`config.mk`:
```
export PLATFORM = asap7
export DESIGN_NAME = ps2_host_tx
export DESIGN_NICKNAME = d
export VERILOG_FILES = /design/src/rtl/ps2_pkg.sv /design/src/rtl/ps2_line_sync.sv /design/src/rtl/ps2_host_tx.sv
export SDC_FILE = /design/constraint.sdc
export NUM_CORES = 1
export LEC_CHECK = 0
export BUFFER_PORTS_ARGS = -buffer_cell BUFx2_ASAP7_75t_R
export CAP_MARGIN = 30
export CORE_MARGIN = 2.5
export CORE_UTILIZATION = 45
export CORNER = TC
export DETAILED_ROUTE_END_ITERATION = 10
export PLACE_DENSITY = 0.72
export SYNTH_ARGS = -nofsm -noshare
export SYNTH_HDL_FRONTEND = slang
export SYNTH_HIERARCHICAL = 1
export SYNTH_MINIMUM_KEEP_SIZE = 0
export SYNTH_SLANG_ARGS = --single-unit
```
`constraint.sdc`:
```
# times in ps, capacitances in fF
create_clock -name clk -period 560 [get_ports clk]
set_clock_uncertainty 5 [all_clocks]
set_input_delay 0 -clock clk [delete_from_list [all_inputs] [get_ports clk]]
set_output_delay 0 -clock clk [all_outputs]
set_load 2 [all_outputs]
```
`src/rtl/ps2_pkg.sv`:
```
// Shared PS/2 definitions: transmitter state encoding, command bytes and
// the device acknowledge code used by the keyboard receiver.
package ps2_pkg;

   typedef enum logic [2:0] {
      ST_IDLE,
      ST_INHIBIT,
      ST_REQ,
      ST_SHIFT,
      ST_ACK,
      ST_WAIT_IDLE
   } ps2_tx_state_t;

   localparam logic [7:0] CMD_SET_LEDS = 8'hED;
   localparam logic [7:0] CMD_ECHO     = 8'hEE;
   localparam logic [7:0] CMD_RESET    = 8'hFF;
   localparam logic [7:0] CMD_ENABLE   = 8'hF4;
   localparam logic [7:0] ACK_CODE     = 8'hFA;

   // PS/2 frames carry odd parity: data bits plus parity bit hold an odd count of ones.
   function automatic logic odd_parity(input logic [7:0] d);
      return ~^d;
   endfunction

endpackage

```
`src/rtl/ps2_line_sync.sv`:
```
// Three-flop synchronizers for the raw ps2_clk/ps2_data pins plus
// falling-edge detection on the clock line. Shared with the receiver.
module ps2_line_sync
   import ps2_pkg::*;
(
   input  logic clk,
   input  logic rst_n,
   input  logic ps2_clk_in,
   input  logic ps2_data_in,
   output logic clk_sync,
   output logic data_sync,
   output logic clk_fall
);

   logic clk_r0, clk_r1, clk_r2;
   logic data_r0, data_r1, data_r2;

   // Shift both pins through their chains; reset to the idle (high) bus level
   // so leaving reset never looks like a falling edge.
   always_ff @(posedge clk or negedge rst_n) begin
      if (!rst_n) begin
         clk_r0  <= 1'b1;
         clk_r1  <= 1'b1;
         clk_r2  <= 1'b1;
         data_r0 <= 1'b1;
         data_r1 <= 1'b1;
         data_r2 <= 1'b1;
      end else begin
         clk_r0  <= ps2_clk_in;
         clk_r1  <= clk_r0;
         clk_r2  <= clk_r1;
         data_r0 <= ps2_data_in;
         data_r1 <= data_r0;
         data_r2 <= data_r1;
      end
   end

   assign clk_fall  = clk_r2 & ~clk_r1;
   assign clk_sync  = clk_r2;
   assign data_sync = data_r2;

endmodule

```
`src/rtl/ps2_host_tx.sv`:
```
// Host-to-device PS/2 command transmitter: inhibit, request-to-send,
// shift 8 data + parity + stop on device clock falls, then check the ACK.
module ps2_host_tx
   import ps2_pkg::*;
#(
   parameter int unsigned INHIBIT_CYCLES = 10000,
   parameter int unsigned START_CYCLES   = 16,
   parameter int unsigned TIMEOUT_CYCLES = 2000000
) (
   input  logic       clk,
   input  logic       rst_n,
   input  logic       tx_valid,
   input  logic [7:0] tx_data,
   output logic       tx_ready,
   output logic       busy,
   output logic       tx_done,
   output logic       tx_err,
   input  logic       ps2_clk_in,
   input  logic       ps2_data_in,
   output logic       ps2_clk_oe,
   output logic       ps2_data_oe
);

   localparam int unsigned MAX_A   = (INHIBIT_CYCLES > START_CYCLES) ? INHIBIT_CYCLES : START_CYCLES;
   localparam int unsigned MAX_CYC = (MAX_A > TIMEOUT_CYCLES) ? MAX_A : TIMEOUT_CYCLES;
   localparam int          CNT_W   = (MAX_CYC < 2) ? 1 : $clog2(MAX_CYC);

   localparam logic [CNT_W-1:0] INH_LAST = CNT_W'(INHIBIT_CYCLES - 1);
   localparam logic [CNT_W-1:0] ST_LAST  = CNT_W'(START_CYCLES - 1);
   localparam logic [CNT_W-1:0] TO_LAST  = CNT_W'(TIMEOUT_CYCLES - 1);

   ps2_tx_state_t    state;
   logic [CNT_W-1:0] cnt;
   logic [3:0]       bit_cnt;
   logic [7:0]       shift_r;
   logic             parity_r;

   logic clk_sync, data_sync, clk_fall;

   ps2_line_sync u_sync (
      .clk         (clk),
      .rst_n       (rst_n),
      .ps2_clk_in  (ps2_clk_in),
      .ps2_data_in (ps2_data_in),
      .clk_sync    (clk_sync),
      .data_sync   (data_sync),
      .clk_fall    (clk_fall)
   );

   // Transmit sequencer; all outputs are registered. The shared counter times
   // inhibit and start phases, then becomes the frame timeout from clock release.
   always_ff @(posedge clk or negedge rst_n) begin
      if (!rst_n) begin
         state       <= ST_IDLE;
         cnt         <= '0;
         bit_cnt     <= '0;
         shift_r     <= '0;
         parity_r    <= 1'b0;
         tx_ready    <= 1'b1;
         busy        <= 1'b0;
         tx_done     <= 1'b0;
         tx_err      <= 1'b0;
         ps2_clk_oe  <= 1'b0;
         ps2_data_oe <= 1'b0;
      end else begin
         tx_done <= 1'b0;
         tx_err  <= 1'b0;
         case (state)
            ST_IDLE: begin
               // tx_ready is held low for the pulse cycle, so requests then are dropped
               if (tx_ready && tx_valid) begin
                  shift_r    <= tx_data;
                  parity_r   <= odd_parity(tx_data);
                  tx_ready   <= 1'b0;
                  busy       <= 1'b1;
                  ps2_clk_oe <= 1'b1;
                  cnt        <= '0;
                  state      <= ST_INHIBIT;
               end else begin
                  tx_ready <= 1'b1;
               end
            end

            ST_INHIBIT: begin
               if (cnt == INH_LAST) begin
                  cnt         <= '0;
                  ps2_data_oe <= 1'b1;
                  state       <= ST_REQ;
               end else begin
                  cnt <= cnt + CNT_W'(1);
               end
            end

            ST_REQ: begin
               if (cnt == ST_LAST) begin
                  cnt        <= '0;
                  bit_cnt    <= '0;
                  ps2_clk_oe <= 1'b0;
                  state      <= ST_SHIFT;
               end else begin
                  cnt <= cnt + CNT_W'(1);
               end
            end

            ST_SHIFT, ST_ACK, ST_WAIT_IDLE: begin
               if (cnt == TO_LAST) begin
                  // timeout takes priority over any line event this cycle
                  ps2_clk_oe  <= 1'b0;
                  ps2_data_oe <= 1'b0;
                  tx_err      <= 1'b1;
                  busy        <= 1'b0;
                  state       <= ST_IDLE;
               end else begin
                  cnt <= cnt + CNT_W'(1);
                  if (state == ST_SHIFT) begin
                     if (clk_fall) begin
                        bit_cnt <= bit_cnt + 4'd1;
                        if (bit_cnt < 4'd8) begin
                           ps2_data_oe <= ~shift_r[bit_cnt[2:0]];
                        end else if (bit_cnt == 4'd8) begin
                           ps2_data_oe <= ~parity_r;
                        end else begin
                           ps2_data_oe <= 1'b0;
                           state       <= ST_ACK;
                        end
                     end
                  end else if (state == ST_ACK) begin
                     if (clk_fall) begin
                        if (!data_sync) begin
                           state <= ST_WAIT_IDLE;
                        end else begin
                           tx_err <= 1'b1;
                           busy   <= 1'b0;
                           state  <= ST_IDLE;
                        end
                     end
                  end else begin
                     if (clk_sync && data_sync) begin
                        tx_done <= 1'b1;
                        busy    <= 1'b0;
                        state   <= ST_IDLE;
                     end
                  end
               end
            end

            default: begin
               ps2_clk_oe  <= 1'b0;
               ps2_data_oe <= 1'b0;
               busy        <= 1'b0;
               state       <= ST_IDLE;
            end
         endcase
      end
   end

endmodule

```
# --- Word-level counts from Yosys, hierarchy flattened ---
# Cells that the tools add are included.
word_totals:
  wordCells: 125
  inputBits: 13
  output_inout_bits: 6
  regBits: 49
classes:
  magnitude_cmp: 2
  n_reduce_logical: 16
  add_sub_neg: 2
  bitwise_logic: 7
  mux: 55
  eq_ne: 26
op_table:
  columns: ["op", "count"]
  rows:
  - ["21-bit two-way mux", 4]
  - ["21-bit one-hot mux with 4 select lines", 1]
  - ["3-bit two-way mux", 12]
  - ["1-bit two-way mux", 28]
  - ["21-bit by 1-bit adder with 21-bit output, second input constant", 1]
  - ["21-bit by 14-bit equality test with 1-bit output, second input constant", 1]
  - ["21-bit equality test, second input constant", 1]
  - ["21-bit by 4-bit equality test with 1-bit output, second input constant", 1]
  - ["4-bit != test, second input constant", 5]
  - ["4-bit two-way mux", 4]
  - ["2-bit != test, second input constant", 7]
  - ["3-bit one-hot mux with 4 select lines", 1]
  - ["3-bit != test, second input constant", 3]
  - ["4-bit one-hot mux with 2 select lines", 1]
  - ["4-bit AND reduction", 2]
  - ["8-bit AND reduction", 1]
  - ["8-bit XNOR reduction", 1]
  - ["3-bit by 2-bit equality test with 1-bit output, second input constant", 2]
  - ["3-bit equality test, second input constant", 2]
  - ["1-bit inverter", 6]
  - ["1-bit one-hot mux with 3 select lines", 2]
  - ["6-bit AND reduction", 1]
  - ["5-bit != test, second input constant", 1]
  - ["5-bit AND reduction", 1]
  - ["other kinds (17)", 19]

# --- Logic depth before layout (Yosys ltp) ---
# Gate-level depths: netlist of the first run.
depth:
  ltp_word: 8
  mapped_depth: 9
  mapped_depth_nobuf: 8

# --- By module ---
# Netlist of the first run, hierarchy kept.
by_module_without_submodules:
  columns: ["mod", "cells_per_inst", "instances", "seq_area_each_um2", "area_per_inst_um2"]
  rows:
  - ["ps2_host_tx", 309, 1, 16.300, 40.737]
  - ["ps2_line_sync", 14, 1, 2.274, 2.770]

# --- Worst setup path before layout of the first run ---
# OpenSTA, ideal clock, no wires.
synth_path:
  path_kind: "flip-flop to flip-flop"
  startpoint: "reg cnt[0]"
  endpoint: "reg state[1]"
  required_time_ps: 536.1
  setup_time_ps: 18.9
  synth_period_minus_slack_ps: 400.9
  path_stages_with_launch: 10
  arrival_time_ps: 377.0
  slack_ps: 159.1
  n_path_buf: 2
  path_cell_list: "DFFASRHQNx1 -> OR4x1 -> BUFx3 -> OR4x1 -> OR4x1 -> BUFx6f -> AO21x1 -> OR4x1 -> NOR2x1 -> OA21x2"
synth_via:
  elab_chain_len: 3
  word_cells_on_any_way: 13
  cone_classes: "eq/ne (10); mux (2); reduce/logical (1)"
synth_rtl:
  columns: ["item", "line_no", "rtl"]
  rows:
  - ["start, declared", "ps2_host_tx.sv:33", "logic [CNT_W-1:0] cnt;"]
  - ["start signal, assigned", "ps2_host_tx.sv:90", "cnt <= cnt + CNT_W'(1);"]
  - ["start signal, assigned", "ps2_host_tx.sv:101", "cnt <= cnt + CNT_W'(1);"]
  - ["start signal, assigned", "ps2_host_tx.sv:114", "cnt <= cnt + CNT_W'(1);"]
  - ["21-bit equality test (tied with other cells)", "ps2_host_tx.sv:106", "if (cnt == TO_LAST) begin"]
  - ["5-bit != test (no source line) (tied with other cells)", null, null]
  - ["8-bit AND reduction (no source line) / 3-bit one-hot mux with 4 select lines (equally long branches)", null, null]
  - ["end signal, assigned", "ps2_host_tx.sv:99", "state <= ST_SHIFT;"]
  - ["end signal, assigned", "ps2_host_tx.sv:112", "state <= ST_IDLE;"]
  - ["end signal, assigned", "ps2_host_tx.sv:124", "state <= ST_ACK;"]
  - ["end, declared", "ps2_host_tx.sv:32", "ps2_tx_state_t state;"]
# Parallel ways exist; a longest one is shown, timed or not.
# A chain may end at the register's enable or synchronous reset.

# --- Final worst setup path of the first run ---
layout_path:
  startpoint: "reg cnt[0]"
  endpoint: "reg cnt[5]"
layout_via:
  elab_chain_len: 3
  word_cells_on_any_way: 10
  cone_classes: "add/sub (1); eq/ne (4); mux (4); reduce/logical (1)"
layout_rtl:
  columns: ["item", "line_no"]
  rows:
  - ["21-bit by 1-bit adder with 21-bit output (tied with other cells)", "ps2_host_tx.sv:90, ps2_host_tx.sv:101, ps2_host_tx.sv:114"]
  - ["21-bit two-way mux (tied with other cells)", "ps2_host_tx.sv:106"]
  - ["21-bit one-hot mux with 4 select lines / 3-bit AND reduction (equally long branches)", null]
# Parallel ways exist; a longest one is shown, timed or not. The select of a mux whose other input is x is not followed.

==> flow_summary.toml, run 1 <==
[run_status]
status = "complete, no violations"

[floorplanning]
num_rows = 35
fp.dieH_um = 14.8
core-area_um2 = 92.4
die_x_um = 14.8
die_area_um2 = 220
initial_core_util_pct = 47.1
pin_count = 19

[critical_path]
worstPathRequired_ps = 599
crit_type = "reg2reg"
start_kind = "flop"
cp_max_fo = 18
critPathArrivalTime_ps = 513
crit_path_end_kind = "flop"

[placement]
dpl_cell_area_um2 = 48.0
place.gp.congestion = 0.582
io_buffers = 18
place_ws_ps = 98.4
hpwl_um = 567
dp_cells = 447

[sta]
hold_violations = 0
tightest_slew_ps = 187
period_share_pct = 84.7
setup_tns_ps = 0
rsz0062_at_grt = "false"
worst_slack_ps = 85.5
setup_viol = 0
fmax_mhz = 2110
relSlewSlack_pct = 41.6
slew_viol_final = 0
period_needed_ps = 475

[detailed_routing]
drt-initial-drc-count = 58
dr_total_vias = 3230
viasPerCell = 6.42
drc = 0
drt-pass1-iter-count = 4
routed_wl_um = 832
ant_nets = 0
wire_per_inst_um = 1.65

[final_layout]
fin_cells = 503
diodes = 0
area.sequential_um2 = 18.6
mostFrequentLayoutCell = "BUFx2"
drive_gt1_share_pct = 29.3
final_cell_mix = "BUFx2 (71), DFFASRHQNx1 (49), TIEHIx1 (49)"
final.fill_count = 484
fin_area_um2 = 52.2
multiInputGateArea_um2 = 21.9
finalNetCount = 445
syn_to_final_growth_pct = 19.9

[yosys]
synthCells = 323
postSynthAreaPerCell_um2 = 0.135
async_reset_ff_share_pct = 100
ys_warn_count = 33
syn_area_um2 = 43.5
yosysSeqAreaShare_pct = 42.7
ys_types = 34
synth_seq_cells = 49
ys.flop_type = "DFFASRHQNx1"

[clocking]
cts_max_level = 2
postCtsSetupBuffers = 0
clock_sinks = 49
cts_tree = "built"
clk_pin_slew_ps = 48
cts_root_buf = "BUFx2"
cts_made_buffers = 5
clock_path_buffers = 2
cts_resized = 0
clk_latency_ps = 59

[grt]
grt_usage_pct = 4.47
grt-ovfl-total = 0
grt_pass1_wl_um = 1360
grt_pass1_vias = 2853
grt_max_degree = 43

[power_and_ir_drop]
sequentialPowerShare_pct = 33.3
p_clk_share_pct = 11.1
p_comb_share_pct = 55.6
power.density_nw_per_um2 = 8250
intPower_mw = 0.244
p_sw_mw = 0.187
swShare_pct = 43.4
p_leak_nw = 36.0
ir_worst_vdd_mv = 2.70

[min_path]
hold_class = "in2reg"

[run]
maxCapViolCount = 0
path summary, 6_finish.rpt:
path / end / cells past startpoint / slack, ps / startpoint
max: cnt[5] / 7 / 85 / cnt[0]
min reg2reg: u_sync/data_r1 / 1 / 40 / u_sync/data_r0
max reg2reg: cnt[5] / 7 / 85 / cnt[0]
min in group asynchronous: tx_ready / 6 / 13 / rst_n
max in group asynchronous: shift_r[0] / 6 / 463 / rst_n
min: u_sync/data_r0 / 6 / 12 / ps2_data_in
synth_stat cells (all sizes together), types with 2 or more instances:
cell type	count	area, µm²
OR2	2	0.175
XOR2	5	0.802
BUF	13	1.05
OR5	3	0.350
OA21	5	0.510
NOR2	14	1.22
OAI21	8	0.933
AND4	7	0.714
OR4	13	1.33
NAND2	16	1.40
NOR3	5	0.802
OR3	23	2.01
AO32	2	0.233
INV	43	1.92
DFFASRHQN	49	18.6
AOI21	4	0.467
XNOR2	8	1.28
OAI22	2	0.292
AO21	46	4.04
TIEHI	2	0.0875
OA211	6	0.700
AND3	19	1.66
AND2	22	1.98
registers in the layout, indices dropped and copies added (netlist names):
name,count
cnt,21
shift_r,8
bit_cnt,4
state,3
busy,1
parity_r,1
ps2_clk_oe,1
ps2_data_oe,1
tx_done,1
tx_err,1
tx_ready,1
u_sync/clk_r0,1
u_sync/clk_r1,1
u_sync/clk_sync,1
u_sync/data_r0,1
u_sync/data_r1,1
u_sync/data_sync,1
cell type report:
| class | instances | share of cell area [%] |
|---|---|---|
| Tie cell | 49 | 4.11 |
| Clock inverter | 3 | 0.503 |
| Sequential cell | 49 | 35.6 |
| Inverter | 43 | 3.69 |
| Clock buffer | 5 | 0.699 |
| Multi-Input combinational cell | 216 | 41.9 |
| Timing Repair Buffer | 68 | 9.56 |
| Tap cell | 70 | 3.91 |
timing repair:
| action | 4_1_cts | 5_1_grt |
|---|---|---|
| endpoints found under the hold margin | 53 | 0 |
| hold buffers | 48 | 0 |
| setup endpoints to repair | 0 | 0 |
routing by layer:
layer  global-route usage (%)  vias to the layer above  wire length, µm
M2                       10.7                     1761              328
M5                       1.23                        0               22
M6                          0                        0                0
M3                       8.70                      177              410
M7                          0                        -                0
M4                       1.05                       19               70
M1                          -                     1273                -
critical path: stages, from the launching register on:
cell and delay, ps:
DFFASRHQNx1 89, OR4x1 66, OR4x1 59, OR4x1 71, OAI21x1 82, OR3x1 40
XOR2x2 24, AND2x2 19
per-stage QoR:
stage	hold slack [ps]	utilization, %	total power [mW]
2_1_floorplan	-31.7	-	0.342
3_3_place_gp	0.486	52.0	0.368
3_5_place_dp	0.544	52.0	0.369
4_1_cts	9.68	56.5	0.429
5_1_grt	10.8	56.5	0.447
6_report	12.0	56.5	0.430
power by group through the flow:
stage | Clock, mW | Sequential, mW | Combinational, mW
CTS | 0.0488 | 0.143 | 0.237
floorplan | 0 | 0.136 | 0.207
detailed placement | 0 | 0.146 | 0.223
finish | 0.0479 | 0.143 | 0.239
global placement | 0 | 0.146 | 0.221
global route | 0.0514 | 0.145 | 0.250
kinds of logic (layout without fill, tap and decap cells):
family	after synthesis	in the layout	share of synthesized area (%)
compound gates	77	77	18.1
xor+xnor	13	13	4.79
buf+inv	56	119	6.84
flops	49	49	42.7
other cells	2	49	0.201
simple gates	126	126	27.4
Power figures use the tool's default switching activity.
==> inputs of run 2 (changes only) <==
==> constraint.sdc (replaced) <==
# times in ps, capacitances in fF
create_clock -name clk -period 480 [get_ports clk]
set_clock_uncertainty 5 [all_clocks]
set_input_delay 0 -clock clk [delete_from_list [all_inputs] [get_ports clk]]
set_output_delay 0 -clock clk [all_outputs]
set_load 2 [all_outputs]
==> run 2 against run 1 <==
Sequential power rose by 17%. Global-route usage rose by 0.18 points. Die area unchanged. Register-to-register slack lost 36 ps. Clock-buffer cell count is the same. Flip-flop and latch count unchanged. Critical path depth is the same. Final area is 0.34% higher. Clock power increased by 18%. Non-clock buffer count increased by 2. Worst hold slack improved by 0.24 ps. Largest cell class unchanged.
==> flow_summary.toml, run 2 (synthesis gave the netlist of run 1 again) <==
[detailed_routing]
drt-pass1-iter-count = 4
drt-initial-drc-count = 92
dr_total_vias = 3259
m4_length_um = 69
ant_nets = 0
routed-wl-m3_um = 411
routed_wl_um = 832
wl_m2_um = 325
viasPerCell = 6.45
wire_per_inst_um = 1.65
drc = 0

[critical_path]
crit_type = "reg2reg"
critPathArrivalTime_ps = 472
worstPathRequired_ps = 521
start_kind = "flop"
cp_max_fo = 12
crit_path_end_kind = "flop"

[sta]
period_share_pct = 89.8
tightest_slew_ps = 181
slew_viol_final = 0
relSlewSlack_pct = 43.4
worst_slack_ps = 49.0
rsz0062_at_grt = "false"
setup_viol = 0
hold_violations = 0
period_needed_ps = 431
setup_tns_ps = 0
fmax_mhz = 2320

[power_and_ir_drop]
power.density_nw_per_um2 = 9620
p_leak_nw = 36.3
p_total_mw = 0.503
ir_worst_vdd_mv = 3.50

[final_layout]
fin_cells = 505
final_cell_mix = "BUFx2 (71), DFFASRHQNx1 (49), TIEHIx1 (49)"
finalNetCount = 447
final.fill_count = 505
syn_to_final_growth_pct = 20.3
largest_reg_flops = 21
mostFrequentLayoutCell = "BUFx2"
drive_gt1_share_pct = 29.7
reg_top3 = "cnt: 21 flops, shift_r: 8 flops, bit_cnt: 4 flops"
diodes = 0
top_register = "cnt"

[grt]
grt_max_degree = 43
grt_usage_pct = 4.65
grt_pass1_vias = 2995
grt-ovfl-total = 0
grt_pass1_wl_um = 1410

[min_path]
hold_class = "in2async"

[floorplanning]
fp.dieH_um = 14.8
die_x_um = 14.8
core-area_um2 = 92.4
die_area_um2 = 220
initial_core_util_pct = 47.1
num_rows = 35
pin_count = 19

[run_status]
status = "complete, no violations"

[clocking]
clk_pin_slew_ps = 50
cts_resized = 0
cts_made_buffers = 5
cts_tree = "built"
clock_path_buffers = 2
clk_latency_ps = 60
cts_root_buf = "BUFx2"
clock_sinks = 49
cts_max_level = 2

[placement]
dp_cells = 449
place_ws_ps = 61.2
io_buffers = 18
place.gp.congestion = 0.567
hpwl_um = 570

[run]
maxCapViolCount = 0
run 2: cell count changes in the layout (fill, tap and decap cells not counted), sizes merged:
cell and change:
BUF +2
run 2: critical path: stages (launching register included):
cell	delay [ps]
DFFASRHQNx1	89
OR4x1	48
OR4x1	54
OR4x1	71
OA211x2	58
OR4x1	45
NOR2x1	21
OA21x2	25
run 2: repair_timing:
action / 4_1_cts / 5_1_grt
hold endpoints to repair: 53 / 0
setup buffers: 0 / 0
endpoints found under the setup margin: 0 / 0
hold buffers: 48 / 0
run 2: per-stage QoR:
step | hold WS, ps | cell area, µm² | utilization [%]
after floorplan | -31.7 | 45.6 | -
after global placement | 0.483 | 48.2 | 52.2
after detailed placement | 0.544 | 48.2 | 52.2
after CTS | 7.72 | 52.3 | 56.7
after global routing | 9.97 | 52.3 | 56.7
final | 12.2 | 52.3 | 56.7
run 2: routing by layer:
layer | global-route usage, % | vias up | share of wire (%)
M1 | - | 1277 | -
M2 | 10.9 | 1781 | 39
M3 | 8.97 | 180 | 49
M4 | 1.10 | 19 | 8.3
M5 | 1.55 | 2 | 3.0
M6 | 0 | 0 | 0
M7 | 0 | - | 0
run 2: power by group:
group | switching, mW | internal, mW | total (mW) | leakage, nW
Sequential | 0.0346 | 0.134 | 0.168 | 7.81
Clock | 0.0422 | 0.0141 | 0.0563 | 0.648
Combinational | 0.141 | 0.138 | 0.279 | 27.8
run 2: final cells by class:
class / count / area [µm²] / area share (%)
Multi-Input combinational cell: 216 / 21.9 / 41.8
Sequential cell: 49 / 18.6 / 35.5
Timing Repair Buffer: 70 / 5.16 / 9.86
Tie cell: 49 / 2.14 / 4.09
Tap cell: 70 / 2.04 / 3.90
Inverter: 43 / 1.92 / 3.68
Clock buffer: 5 / 0.365 / 0.696
Clock inverter: 3 / 0.262 / 0.501
run 2: worst paths after layout:
kind	start	endpoint	slack (ps)	depth (start not counted)
max	cnt[0]	state[1]	49	7
min	rst_n	tx_ready	12	6
max reg2reg	cnt[0]	state[1]	49	7
min reg2reg	u_sync/data_r0	u_sync/data_r1	34	1
max in group asynchronous	rst_n	cnt[2]	387	6
min in group clk	ps2_clk_in	u_sync/clk_r0	12	6
